$ cat src/rtl/calc_alu_seq.sv
// Registered calculator ALU: single-cycle logic/arith ops, iterative shift-add multiply.
// Define CALC_ALU_DIV_EN to build the restoring divider for opcode 110.
module calc_alu_seq #(
    parameter int unsigned WIDTH = 8,
    parameter int unsigned CNT_W = $clog2(WIDTH) + 1
) (
    input  logic             clk,
    input  logic             rst,
    input  logic             in_valid,
    output logic             in_ready,
    input  logic [WIDTH-1:0] A,
    input  logic [WIDTH-1:0] B,
    input  logic [2:0]       opcode,
    output logic             out_valid,
    input  logic             out_ready,
    output logic [WIDTH-1:0] result,
    output logic             carry,
    output logic             zero,
    output logic             ovf,
    output logic             err
);

    localparam logic [CNT_W-1:0] CntLast = CNT_W'(WIDTH - 1);

    typedef enum logic [1:0] {StIdle, StBusy, StDone} state_e;

    state_e               state_q, state_d;
    logic [2*WIDTH-1:0]   a_q, a_d, acc_q, acc_d, acc_mul;
    logic [WIDTH-1:0]     b_q, b_d, result_q, result_d;
    logic [CNT_W-1:0]     cnt_q, cnt_d;
    logic                 carry_q, carry_d, zero_q, zero_d, ovf_q, ovf_d, err_q, err_d;
    logic                 load;
    logic [WIDTH:0]       sum, diff;
    logic                 add_ovf, sub_ovf;

    assign sum     = {1'b0, A} + {1'b0, B};
    assign diff    = {1'b0, A} - {1'b0, B};
    assign add_ovf = (A[WIDTH-1] == B[WIDTH-1]) && (sum[WIDTH-1] != A[WIDTH-1]);
    assign sub_ovf = (A[WIDTH-1] != B[WIDTH-1]) && (diff[WIDTH-1] != A[WIDTH-1]);
    assign acc_mul = b_q[0] ? acc_q + a_q : acc_q;

`ifdef CALC_ALU_DIV_EN
    // Divide reuses acc_q as {remainder, quotient}; a_q shifts the dividend out MSB-first.
    logic           div_q, div_d;
    logic [WIDTH:0] rem_sh, rem_sub;
    logic           rem_ge;
    logic [WIDTH-1:0] rem_n, quo_n;

    assign rem_sh  = {acc_q[2*WIDTH-1:WIDTH], a_q[WIDTH-1]};
    assign rem_sub = rem_sh - {1'b0, b_q};
    assign rem_ge  = rem_sh >= {1'b0, b_q};
    assign rem_n   = rem_ge ? rem_sub[WIDTH-1:0] : rem_sh[WIDTH-1:0];
    assign quo_n   = {acc_q[WIDTH-2:0], rem_ge};
`endif

    always_comb begin
        state_d  = state_q;
        a_d      = a_q;
        b_d      = b_q;
        acc_d    = acc_q;
        cnt_d    = cnt_q;
        result_d = result_q;
        carry_d  = carry_q;
        zero_d   = zero_q;
        ovf_d    = ovf_q;
        err_d    = err_q;
        load     = 1'b0;
`ifdef CALC_ALU_DIV_EN
        div_d    = div_q;
`endif
        unique case (state_q)
            StIdle: begin
                if (in_valid) begin
                    load     = 1'b1;
                    state_d  = StDone;
                    result_d = '0;
                    carry_d  = 1'b0;
                    ovf_d    = 1'b0;
                    err_d    = 1'b0;
                    case (opcode)
                        3'b000: begin
                            result_d = sum[WIDTH-1:0];
                            carry_d  = sum[WIDTH];
                            ovf_d    = add_ovf;
                        end
                        3'b001: begin
                            result_d = diff[WIDTH-1:0];
                            carry_d  = diff[WIDTH];
                            ovf_d    = sub_ovf;
                        end
                        3'b010: result_d = A & B;
                        3'b011: result_d = A | B;
                        3'b100: result_d = ~A;
                        3'b101: begin
                            load    = 1'b0;
                            state_d = StBusy;
                            a_d     = {{WIDTH{1'b0}}, A};
                            b_d     = B;
                            acc_d   = '0;
                            cnt_d   = '0;
`ifdef CALC_ALU_DIV_EN
                            div_d   = 1'b0;
`endif
                        end
`ifdef CALC_ALU_DIV_EN
                        3'b110: begin
                            if (B == '0) begin
                                result_d = '1;
                                err_d    = 1'b1;
                            end else begin
                                load    = 1'b0;
                                state_d = StBusy;
                                a_d     = {{WIDTH{1'b0}}, A};
                                b_d     = B;
                                acc_d   = '0;
                                cnt_d   = '0;
                                div_d   = 1'b1;
                            end
                        end
`endif
                        default: err_d = 1'b1;
                    endcase
                end
            end
            StBusy: begin
                cnt_d = cnt_q + CNT_W'(1);
                a_d   = a_q << 1;
                b_d   = b_q >> 1;
                acc_d = acc_mul;
`ifdef CALC_ALU_DIV_EN
                if (div_q) begin
                    b_d   = b_q;
                    acc_d = {rem_n, quo_n};
                end
`endif
                // Last iteration registers the result directly, giving WIDTH+1 total latency.
                if (cnt_q == CntLast) begin
                    load     = 1'b1;
                    state_d  = StDone;
                    result_d = acc_mul[WIDTH-1:0];
                    carry_d  = 1'b0;
                    ovf_d    = |acc_mul[2*WIDTH-1:WIDTH];
                    err_d    = 1'b0;
`ifdef CALC_ALU_DIV_EN
                    if (div_q) begin
                        result_d = quo_n;
                        ovf_d    = 1'b0;
                    end
`endif
                end
            end
            StDone: begin
                if (out_ready) state_d = StIdle;
            end
            default: state_d = StIdle;
        endcase
        if (load) zero_d = (result_d == '0);
    end

    always_ff @(posedge clk or posedge rst) begin
        if (rst) begin
            state_q  <= StIdle;
            a_q      <= '0;
            b_q      <= '0;
            acc_q    <= '0;
            cnt_q    <= '0;
            result_q <= '0;
            carry_q  <= 1'b0;
            zero_q   <= 1'b0;
            ovf_q    <= 1'b0;
            err_q    <= 1'b0;
`ifdef CALC_ALU_DIV_EN
            div_q    <= 1'b0;
`endif
        end else begin
            state_q  <= state_d;
            a_q      <= a_d;
            b_q      <= b_d;
            acc_q    <= acc_d;
            cnt_q    <= cnt_d;
            result_q <= result_d;
            carry_q  <= carry_d;
            zero_q   <= zero_d;
            ovf_q    <= ovf_d;
            err_q    <= err_d;
`ifdef CALC_ALU_DIV_EN
            div_q    <= div_d;
`endif
        end
    end

    assign in_ready  = (state_q == StIdle);
    assign out_valid = (state_q == StDone);
    assign result    = result_q;
    assign carry     = carry_q;
    assign zero      = zero_q;
    assign ovf       = ovf_q;
    assign err       = err_q;

endmodule

$ cat config.mk
export PLATFORM = ihp-sg13g2
export DESIGN_NAME = calc_alu_seq
export DESIGN_NICKNAME = d
export VERILOG_FILES = /design/src/rtl/calc_alu_seq.sv
export SDC_FILE = /design/constraint.sdc
export NUM_CORES = 1
export LEC_CHECK = 0
export ABC_AREA = 0
export BUFFER_PORTS_ARGS = -buffer_cell sg13g2_buf_2
export CAP_MARGIN = 25
export CORE_UTILIZATION = 50
export CTS_CLUSTER_SIZE = 5
export DETAILED_ROUTE_END_ITERATION = 8
export PLACE_DENSITY_LB_ADDON = 0.25
export SLEW_MARGIN = 10
export SYNTH_ARGS = -nofsm -noshare
export SYNTH_HDL_FRONTEND = slang
export SYNTH_SLANG_ARGS = --single-unit
$ cat constraint.sdc
create_clock -name clk -period 2.8 [get_ports clk]
set_input_delay 0.42 -clock clk [delete_from_list [all_inputs] [get_ports clk]]
set_output_delay 0.42 -clock clk [all_outputs]
set_load 0.01 [all_outputs]
==> metrics.md, run 1 <==
| Metric | Value |
|---|---|
| Outcome | `complete, but fails checks` |
| Failing checks | `fanout limit` |
| Lkg Pwr | `515.8 nW` |
| CTS HTree Levels | `4` |
| Number of setup violations in the final report | `0` |
| Die height | `~170 um` |
| Die width | `~170 um` |
| Share of cells above drive strength 1 | `0.08989` |
| CTS tree | `done` |
| Fin crit period | `roughly 2500 ps` |
| Global-route wire length before repair | `27720 um` |
| Mapped cell area | `8540 um2` |
| Clock transition at path regs | `about 30 ps` |
| Core box area | `between 15000 and 20000 um2` |
| Total GRT Usage | `0.08561` |
| Num rows | `34` |
| Gate Count Post-Synth | `about 660` |
| Worst Path Max Fanout | `5` |
| Total power draw | `3.382 mW` |
| Post-synthesis mux area share | `0.02847` |
| Syn Nets | `678` |
| Vias post-DR | `4627` |
| Pin count of the biggest net entering global routing | `17` |
| Antenna Nets Post-Route | `0` |
| Metal2 WL | `between 8000 and 9000 um` |
| Via/cell ratio | `roughly 6.5` |
| Overflow after GRT | `0` |
| WP buf/inv | `0` |
| TritonRoute pass-1 iters | `4` |
| Reg2Reg Depth | `12` |
| Terminus of the critical flop-to-flop path | `ovf` |
| Worst hold path class | `reg2reg` |
| Clock Path Buffers | `2` |
| Worst EP required | `3010 ps` |
| Clk sink count | `58` |
| Placer Congestion | `about 0.5` |
| Hold Startpoint | `b_q[2]` |
| Yosys cell types | `33` |
| Area of the multi-input gates | `4893 um2` |
| Area Overhead vs Synth | `6.352%` |
| Overall routed net length | `between 15000 and 20000 um` |
| Die ar. | `~27000 um2` |
| Critical Path Sink | `ovf` |
| Final period util | `0.8759` |
| Worst path cell trace | `a22oi_1 -> o21ai_1 -> a21oi_1 -> a221oi_1 -> and2_1 -> a221oi_1 -> nor3_1 -> nor4_1 -> mux2_2 -> mux2_2 -> and4_1 -> o21ai_1` |
| Commonest non-fill, non-tap cell in the layout | `nand2_1` |
| Max IR drop VDD | `5.677 mV` |
| Post-cts resize count | `0` |
| Synthesis Warnings | `1` |
| N_taps | `0` |
| RSZ-0062 raised after global routing | `false` |
| Setup crit start kind | `flip-flop` |
| CP max-delay cell | `a221oi_1` |
| Average size of a mapped cell | `13.04 um2` |
| Most used flip-flop cell after synthesis | `dfrbpq_1` |
| Vias in the first global route | `approximately 4500` |
| Max incr delay on CP | `between 300 and 400 ps` |
| Main combinational cell family by area after synthesis | `simple AND/OR/NAND/NOR gates` |
| DPL Wire Length | `13550 um` |
| CP Depth | `12` |
| Fin. Hold Viols | `0` |
| Remaining DRCs | `0` |
| Layout Nets | `between 700 and 800` |
| Most frequent cells in the layout | `91 x nand2_1, 76 x o21ai_1, 58 x dfrbpq_1, 56 x nor2_1, 51 x buf_1` |
| Worst Clk Skew | `4.211 ps` |
| Drt wl/cell | `approximately 24 um` |
| Worst Path Class, Setup | `reg2reg` |
| Antenna violations before repair | `0` |
| CTS root buf | `buf_4` |
| Pins over their fanout limit | `1` |
| Post-CTS Setup Bufs | `0` |
| Worst relative slew slack | `0.8373` |
| Initial core utilization | `0.5109` |
| Fmax | `407.8 MHz` |
| Buffers on Ports | `36` |
| Reg-to-Reg Start | `a_q[1]` |
| XOR/XNOR share of the synthesized area | `0.04249` |
| Power density over the cells | `approximately 370 nW/um2` |
| Sequential element share of the synthesized area | `0.3327` |
| Initial DRC Count | `roughly 330` |
| Worst-Margin Slew | `between 400 and 500 ps` |
| Max Transition Viols Final | `0` |
| Crit path max-delay family | `compound AO/OA/AOI/OAI gates` |
| R2r setup slk | `350 ps` |
| Inserted Diodes | `0` |
| DR WL Metal4 | `between 600 and 700 um` |
| Clock Latency Late Sink | `between 300 and 400 ps` |
| MaxCap Viol Count | `0` |
| I/O Pins | `37` |
| Yosys reg bits | `between 50 and 60` |
| Hold_buf cts | `0` |
| Critical path arrival | `2670 ps` |
| Setup TNS | `0 ps` |
| Post-synthesis compound-gate area fraction | `0.2272` |
| TritonCTS Buffers | `17` |
| Metal3 wire length | `roughly 7800 um` |
| Fill count | `approximately 1000` |
| Worst setup startpoint | `a_q[1]` |
| Simple-gate share of the synthesized area | `0.2747` |
| Reg area | `between 2000 and 3000 um2` |
| Worst Setup End Kind | `flip-flop` |
-- registers in the layout, indices dropped and copies added, names as in the netlist, 2 cells and up --
name     flops
a_q         16
cnt_q        4
result       8
state_q      2
acc_q       16
b_q          8
-- Yosys cell counts, drive strengths merged (19+ instances only) --
cell type / instances / area, um2
or2: 20 / 188.7
a22oi: 26 / 282.1
buf: 54 / 587.9
nor2: 56 / 406.4
a21oi: 45 / 413.7
inv: 40 / 217.7
a221oi: 19 / 275.8
and2: 19 / 172.4
nand3: 23 / 208.7
o21ai: 76 / 689.5
dfrbpq: 58 / 2841
nand2: 91 / 660.4
a21o: 22 / 279.4
-- worst reg2reg max path: stages, from the launching register on --
cell and delay (ps):
dfrbpq_1 220, a22oi_1 130, o21ai_1 110, a21oi_1 170
a221oi_1 240, and2_1 150, a221oi_1 360, nor3_1 140
nor4_1 230, mux2_2 230, mux2_2 150, and4_1 140
o21ai_1 50
-- layout make-up --
class,count,share of cell area
multi-input cells,503,0.5388
flip-flops and latches,58,0.3128
repair buffers,88,0.07771
clock buffers,17,0.04315
inverters,40,0.02397
clock inverters,6,0.003596
-- logic make-up (layout without fill, tap and decap cells) --
kind of cell | after synthesis | in the layout
AND/OR/NAND/NOR | 277 | 277
AO/OA/AOI/OAI | 188 | 188
buffers and inverters | 94 | 151
flip-flops | 58 | 58
XOR/XNOR | 25 | 25
multiplexers | 13 | 13
-- worst min path at each step --
stage	to	slack, ps	depth (start not counted)
after floorplan	b_q[1]	260	2
after global placement	b_q[2]	270	2
after detailed placement	b_q[3]	280	2
after CTS	b_q[3]	290	2
after global routing	b_q[7]	300	2
final	b_q[2]	290	2
-- layer usage --
| metal | track usage | up-vias | share of wire |
|---|---|---|---|
| Metal4 | 0 | 2 | 0.037 |
| Metal1 | - | 2400 | - |
| Metal3 | 0.1351 | 133 | 0.45 |
| Metal2 | 0.2168 | 2092 | 0.51 |
| Metal5 | 0 | - | 0.00041 |
-- through the flow --
step           worst slack (ps)  area (um2)  utilization  instances  hold slack (ps)
2_1_floorplan             578.7        8540            -        655            261.6
3_3_place_gp              428.5        8658       0.5179        689            273.2
3_5_place_dp              370.5        8658       0.5179        689            277.3
4_1_cts                   364.1        9083       0.5433        712            286.4
5_1_grt                   148.6        9083       0.5433        712            303.6
6_report                  347.6        9083       0.5433        712            286.6
-- power by group --
part | internal, mW | switching, mW | total, mW
sequential | 1.53 | 0.196 | 1.73
clock | 0.436 | 0.255 | 0.692
combinational | 0.404 | 0.557 | 0.961
(Power assumes the default switching activity.)
==> inputs of run 2 (changes only) <==
Settings changed: CORE_UTILIZATION 50 to 45.
==> run 2 against run 1 <==
The flow still finishes with violations (fanout limit). Wire length grew 0.59%. Sequential share of layout area is essentially flat. Sequential power is essentially flat. Via count grew 0.22%. Largest cell class unchanged. Largest power group unchanged.
==> metrics.md, run 2 (synthesis gave the netlist of run 1 again) <==
| Metric | Value |
|---|---|
| Max Transition Viols Final | `0 (unchanged)` |
| Clock transition at path regs | `30 ps (about the same)` |
| CTS root buf | `buf_4` |
| Inserted Diodes | `0 (unchanged)` |
| Failing checks | `fanout limit` |
| Pin count of the biggest net entering global routing | `17 (unchanged)` |
| Buffers on Ports | `36 (unchanged)` |
| Critical path arrival | `2670 ps (about the same)` |
| Initial core utilization | `0.4572 (-0.05369)` |
| Core box area | `18680 um2 (+12%)` |
| Lkg Pwr | `636.8 nW (+23%)` |
| Clock Latency Late Sink | `330 ps (about the same)` |
| Total power draw | `3.384 mW (about the same)` |
| Post-cts resize count | `0 (unchanged)` |
| Largest regs | `a_q (16), acc_q (16)` |
| Die width | `172.8 um (+4.3%)` |
| MaxCap Viol Count | `0 (unchanged)` |
| Power density over the cells | `372.9 nW/um2 (+0.15%)` |
| Crit path max-delay family | `simple AND/OR/NAND/NOR gates` |
| Vias in the first global route | `4599 (+2.5%)` |
| TritonRoute pass-1 iters | `4 (unchanged)` |
| Number of setup violations in the final report | `0 (unchanged)` |
| Worst relative slew slack | `0.8488 (+0.01149)` |
| Worst hold path class | `reg2reg` |
| Worst EP required | `3010 ps (about the same)` |
| Outcome | `complete, but fails checks` |
| Global-route wire length before repair | `28210 um (+1.8%)` |
| TritonCTS Buffers | `17 (unchanged)` |
| Max incr delay on CP | `380 ps (+20 ps)` |
| Antenna violations before repair | `0 (unchanged)` |
| DPL Wire Length | `13530 um (-0.11%)` |
| CP max-delay cell | `a221oi_1` |
| Area Overhead vs Synth | `6.267% (about the same)` |
| Commonest non-fill, non-tap cell in the layout | `nand2_1` |
| Worst Path Class, Setup | `reg2reg` |
| Fin worst setup slack | `339.3 ps (-8.291 ps)` |
| Drt wl/cell | `24.31 um (+0.73%)` |
| Share of cells above drive strength 1 | `0.09001 (+0.0001264)` |
| Final core utilization | `0.4858 (-0.05748)` |
| RSZ-0062 raised after global routing | `false` |
| Max IR drop VDD | `5.414 mV (-4.6%)` |
| Worst Setup End Kind | `flip-flop` |
| Placed Cells | `688 (-0.15%)` |
| Layout Nets | `730 (-0.14%)` |
| CTS HTree Levels | `4 (unchanged)` |
| Clock Path Buffers | `2 (unchanged)` |
| Fmax | `406.4 MHz (-0.34%)` |
| Overall routed net length | `17290 um (+0.59%)` |
| Worst Clk Skew | `5.170 ps (+0.9581 ps)` |
| CTS tree | `done` |
| Die ar. | `29850 um2 (+8.7%)` |
| Worst Path Max Fanout | `5 (unchanged)` |
| Antenna Nets Post-Route | `0 (unchanged)` |
| Overflow after GRT | `0 (unchanged)` |
| Worst-Margin Slew | `379.2 ps (-28.82 ps)` |
| Non-filler cells, final | `711 (-0.14%)` |
| Fin crit period | `2461 ps (+8.291 ps)` |
| Initial DRC Count | `337 (+1.8%)` |
| Pins over their fanout limit | `1 (unchanged)` |
| Placer Congestion | `0.4891 (-2.2%)` |
| Dpl ws | `363.0 ps (-7.493 ps)` |
| I/O Pins | `37 (unchanged)` |
| Hold_buf cts | `0 (unchanged)` |
| Setup TNS | `0 ps (unchanged)` |
| Setup crit start kind | `flip-flop` |
| Final period util | `0.8788 (+0.002961)` |
| Remaining DRCs | `0 (unchanged)` |
| N_taps | `0 (unchanged)` |
| Vias post-DR | `4637 (+0.22%)` |
| Die height | `172.8 um (+4.3%)` |
| Fin. Hold Viols | `0 (unchanged)` |
| Via/cell ratio | `6.522 (+0.36%)` |
| Post-CTS Setup Bufs | `0 (unchanged)` |
| Worst path cell trace | `a22oi_1 -> o21ai_1 -> nand3_1 -> a221oi_1 -> and2_1 -> a221oi_1 -> nor4_1 -> or3_1 -> nand3_1 -> mux2_1 -> and4_1 -> o21ai_1` |
| WP buf/inv | `0 (unchanged)` |
| Most frequent cells in the layout | `91 x nand2_1, 76 x o21ai_1, 58 x dfrbpq_1, 56 x nor2_1, 50 x buf_1` |
| Total GRT Usage | `0.08213 (-0.003472)` |
| Num rows | `36 (+5.9%)` |
| Clk sink count | `58 (unchanged)` |
==> run 2: cell types whose count changed in the layout (fill, tap and decap cells not counted) <==
| cell | delta |
|---|---|
| buf_1 | -1 |
==> run 2: path summary, 6_finish.rpt <==
path / slack [ps] / depth (start not counted) / to / start
worst max-delay path: 340 / 12 / ovf / a_q[1]
worst min-delay path: 280 / 2 / b_q[1] / b_q[1]
worst max register to register: 340 / 12 / ovf / a_q[1]
worst min register to register: 280 / 2 / b_q[1] / b_q[1]
max in group asynchronous: 1810 / 4 / a_q[3] / rst
min in group asynchronous: 420 / 2 / acc_q[12] / rst
==> run 2: power breakdown <==
| part | total, mW | switching [mW] | internal [mW] |
|---|---|---|---|
| registers | 1.73 | 0.193 | 1.53 |
| clock network | 0.690 | 0.253 | 0.436 |
| logic | 0.968 | 0.563 | 0.405 |
| total | 3.38 | 1.01 | 2.37 |
==> run 2: final cells by class <==
type                       instances  area, um2
fill                            1147       9605
clock inverter                     6      32.66
inverter                          40      217.7
clock buffer                      17      391.9
sequential                        58       2841
multi-input combinational        503       4893
timing repair buffer              87      698.5
==> run 2: metal layers <==
layer   wire length [um]  up-vias  part of all wire  global-route usage
Metal2              8745     2117              0.51              0.1977
Metal5                 0        -                 0                   0
Metal4               632        0             0.037            0.001228
Metal1                 -     2407                 -                   -
Metal3              7909      113              0.46              0.1360
==> run 2: worst min-delay path, stage by stage (launching register included) <==
cell and delay, ps:
dfrbpq_1 180, nand2_1 30, o21ai_1 40
==> run 2: stage by stage <==
stage / cell area [um2] / hold WS, ps
after floorplan: 8540 / 261.6
after global placement: 8651 / 272.4
after CTS: 9076 / 284.9
final: 9076 / 282.1
after global routing: 9076 / 294.6
after detailed placement: 8651 / 275.5
==> inputs of run 3 (changes only) <==
Settings changed: CELL_PAD_IN_SITES_DETAIL_PLACEMENT set to 0, CELL_PAD_IN_SITES_GLOBAL_PLACEMENT set to 1, SLEW_MARGIN 10 to 20.
==> run 3 against run 2 <==
The flow still finishes with violations (fanout limit). Combinational power barely moved. Cell count rose by 0.56%. Sequential share of layout area fell by 0.10 points. Power fell by 0.13%. Clock-buffer cell count did not move. Clock power barely moved. Worst hold slack improved by 4.2 ps. Critical path depth did not move. Flip-flop and latch count did not move. Clock skew rose by 1.1 ps. Via count fell by 1.2%. Largest cell class unchanged.
==> metrics.md, run 3 (synthesis gave the netlist of run 1 again) <==
| Metric | Value |
|---|---|
| Most frequent cells in the layout | `91 x nand2_1, 76 x o21ai_1, 58 x dfrbpq_1, 56 x nor2_1, 54 x buf_1` |
| Clock Latency Late Sink | `330 ps (about the same)` |
| I/O Pins | `37 (unchanged)` |
| RSZ-0062 raised after global routing | `false` |
| CTS root buf | `buf_4` |
| Worst hold path cell count | `2 (unchanged)` |
| Critical path arrival | `2530 ps (-140 ps)` |
| Via/cell ratio | `6.407 (-1.8%)` |
| MaxCap Viol Count | `0 (unchanged)` |
| Setup crit start kind | `flip-flop` |
| Inserted Diodes | `0 (unchanged)` |
| Antenna Nets Post-Route | `0 (unchanged)` |
| Initial core utilization | `0.4572 (unchanged)` |
| Die width | `172.8 um (unchanged)` |
| Share of cells above drive strength 1 | `0.08951 (-0.0005036)` |
| Worst path cell trace | `a22oi_1 -> o21ai_1 -> nand3_1 -> a221oi_1 -> and2_1 -> a221oi_1 -> or3_1 -> a221oi_1 -> a221oi_1 -> mux2_2 -> mux2_1 -> o21ai_1` |
| Placer Congestion | `0.4988 (+2.0%)` |
| Number of setup violations in the final report | `0 (unchanged)` |
| DPL Wire Length | `14310 um (+5.7%)` |
| CTS HTree Levels | `4 (unchanged)` |
| Antenna violations before repair | `0 (unchanged)` |
| Pin count of the biggest net entering global routing | `17 (unchanged)` |
| Max IR drop VDD | `13.40 mV (+150%)` |
| Clock transition at path regs | `30 ps (about the same)` |
| Fmax | `431.0 MHz (+6.1%)` |
| Max Transition Viols Final | `0 (unchanged)` |
| CP most frequent cell | `a221oi_1` |
| CP Depth | `12 (unchanged)` |
| Fin. Hold Viols | `0 (unchanged)` |
| Vias post-DR | `4581 (-1.2%)` |
| Placed inst area | `8680 um2 (+0.34%)` |
| Failing checks | `fanout limit` |
| Worst-Margin Slew | `429.0 ps (+49.87 ps)` |
| Final period util | `0.8286 (-0.05025)` |
| Worst hold path class | `reg2reg` |
| Worst relative slew slack | `0.8289 (-0.01989)` |
| Initial DRC Count | `283 (-16%)` |
| Vias in the first global route | `4695 (+2.1%)` |
| Max incr delay on CP | `240 ps (-140 ps)` |
| Most Crowded Layer GR | `Metal2` |
| Post-cts resize count | `0 (unchanged)` |
| WP buf/inv | `0 (unchanged)` |
| Total GRT Usage | `0.08554 (+0.003403)` |
| Crit path max-delay family | `compound AO/OA/AOI/OAI gates` |
| Clock Path Buffers | `2 (unchanged)` |
| Global-route wire length before repair | `29190 um (+3.5%)` |
| Worst EP required | `3010 ps (about the same)` |
| Area Overhead vs Synth | `6.607%` |
| Metal3 GRT Util | `0.1377 (+0.001786)` |
| Largest regs | `a_q (16), acc_q (16)` |
| Clk sink count | `58 (unchanged)` |
| Die ar. | `29850 um2 (unchanged)` |
| TritonCTS Buffers | `17 (unchanged)` |
| N_taps | `0 (unchanged)` |
| Overflow after GRT | `0 (unchanged)` |
| Outcome | `complete, but fails checks` |
| Worst Path Max Fanout | `5 (unchanged)` |
| Worst Setup End Kind | `flip-flop` |
| Remaining DRCs | `0 (unchanged)` |
| Reg2Reg Depth | `12 (unchanged)` |
| Worst Path Class, Setup | `reg2reg` |
| Post-route cell area | `9105 um2 (+0.32%)` |
| TritonRoute pass-1 iters | `4 (unchanged)` |
| CTS tree | `done` |
| Layout Nets | `734 (+0.55%)` |
| Metal4 Usage GRT | `0 (-0.001228)` |
| Hold_buf cts | `0 (unchanged)` |
| Pins over their fanout limit | `1 (unchanged)` |
| CP max-delay cell | `a221oi_1` |
| Post-CTS Setup Bufs | `0 (unchanged)` |
| Worst Clk Skew | `6.283 ps (+1.113 ps)` |
| Power density over the cells | `371.2 nW/um2 (-0.45%)` |
| Drt wl/cell | `25.19 um (+3.6%)` |
| Fin crit period | `2320 ps (-140.7 ps)` |
| Overall routed net length | `18010 um (+4.2%)` |
| Commonest non-fill, non-tap cell in the layout | `nand2_1` |
| Lkg Pwr | `632.9 nW (-0.61%)` |
| Num rows | `36 (unchanged)` |
| R2r setup slk | `480 ps (+140 ps)` |
| Core box area | `18680 um2 (unchanged)` |
| Die height | `172.8 um (unchanged)` |
| Buffers on Ports | `36 (unchanged)` |
| Global Route Metal2 Usage | `0.2121 (+0.01443)` |
| Setup TNS | `0 ps (unchanged)` |
-- run 3: changes by cell type in the layout (fill, tap and decap cells not counted), sizes merged --
cell  delta
buf      +4
-- run 3: where the power goes --
part           total [mW]  switching [mW]  internal (mW)
Combinational       0.966           0.558          0.408
Sequential           1.73           0.193           1.53
Clock               0.688           0.252          0.436
Total                3.38            1.00           2.38
-- run 3: layer usage --
metal / up-vias / part of all wire / wire length [um]
Metal2: 2071 / 0.51 / 9116
Metal1: 2420 / - / -
Metal5: - / 0.0011 / 19
Metal3: 88 / 0.46 / 8255
Metal4: 2 / 0.035 / 622
-- run 3: final timing paths --
| kind | from | endpoint |
|---|---|---|
| worst min register to register | b_q[5] | b_q[5] |
| min in group asynchronous | rst | acc_q[10] |
| worst max-delay path | a_q[1] | ovf |
| worst max register to register | a_q[1] | ovf |
| max in group asynchronous | rst | result[0] |
| worst min-delay path | b_q[5] | b_q[5] |
-- run 3: stage by stage --
stage	worst slack, ps	cells	total power [mW]	hold WS (ps)	utilization
5_1_grt	244.4	715	3.593	301.6	0.4874
3_5_place_dp	359.3	692	2.703	278.4	0.4646
3_3_place_gp	410.0	692	2.670	271.2	0.4646
6_report	480.0	715	3.380	286.3	0.4874
2_1_floorplan	578.7	655	2.493	261.6	-
4_1_cts	475.7	715	3.400	289.3	0.4874
-- run 3: final cells by class --
cell class              count  area (um2)
fillers                  1171        9576
multi-input cells         503        4893
flip-flops and latches     58        2841
repair buffers             91       727.6
clock buffers              17       391.9
inverters                  40       217.7
clock inverters             6       32.66
-- run 3: worst reg2reg max path, stage by stage (launching register included) --
cell,delay [ps]
dfrbpq_1,230
a22oi_1,120
o21ai_1,160
nand3_1,200
a221oi_1,240
and2_1,170
a221oi_1,200
or3_1,200
a221oi_1,150
a221oi_1,130
mux2_2,190
mux2_1,170
o21ai_1,40
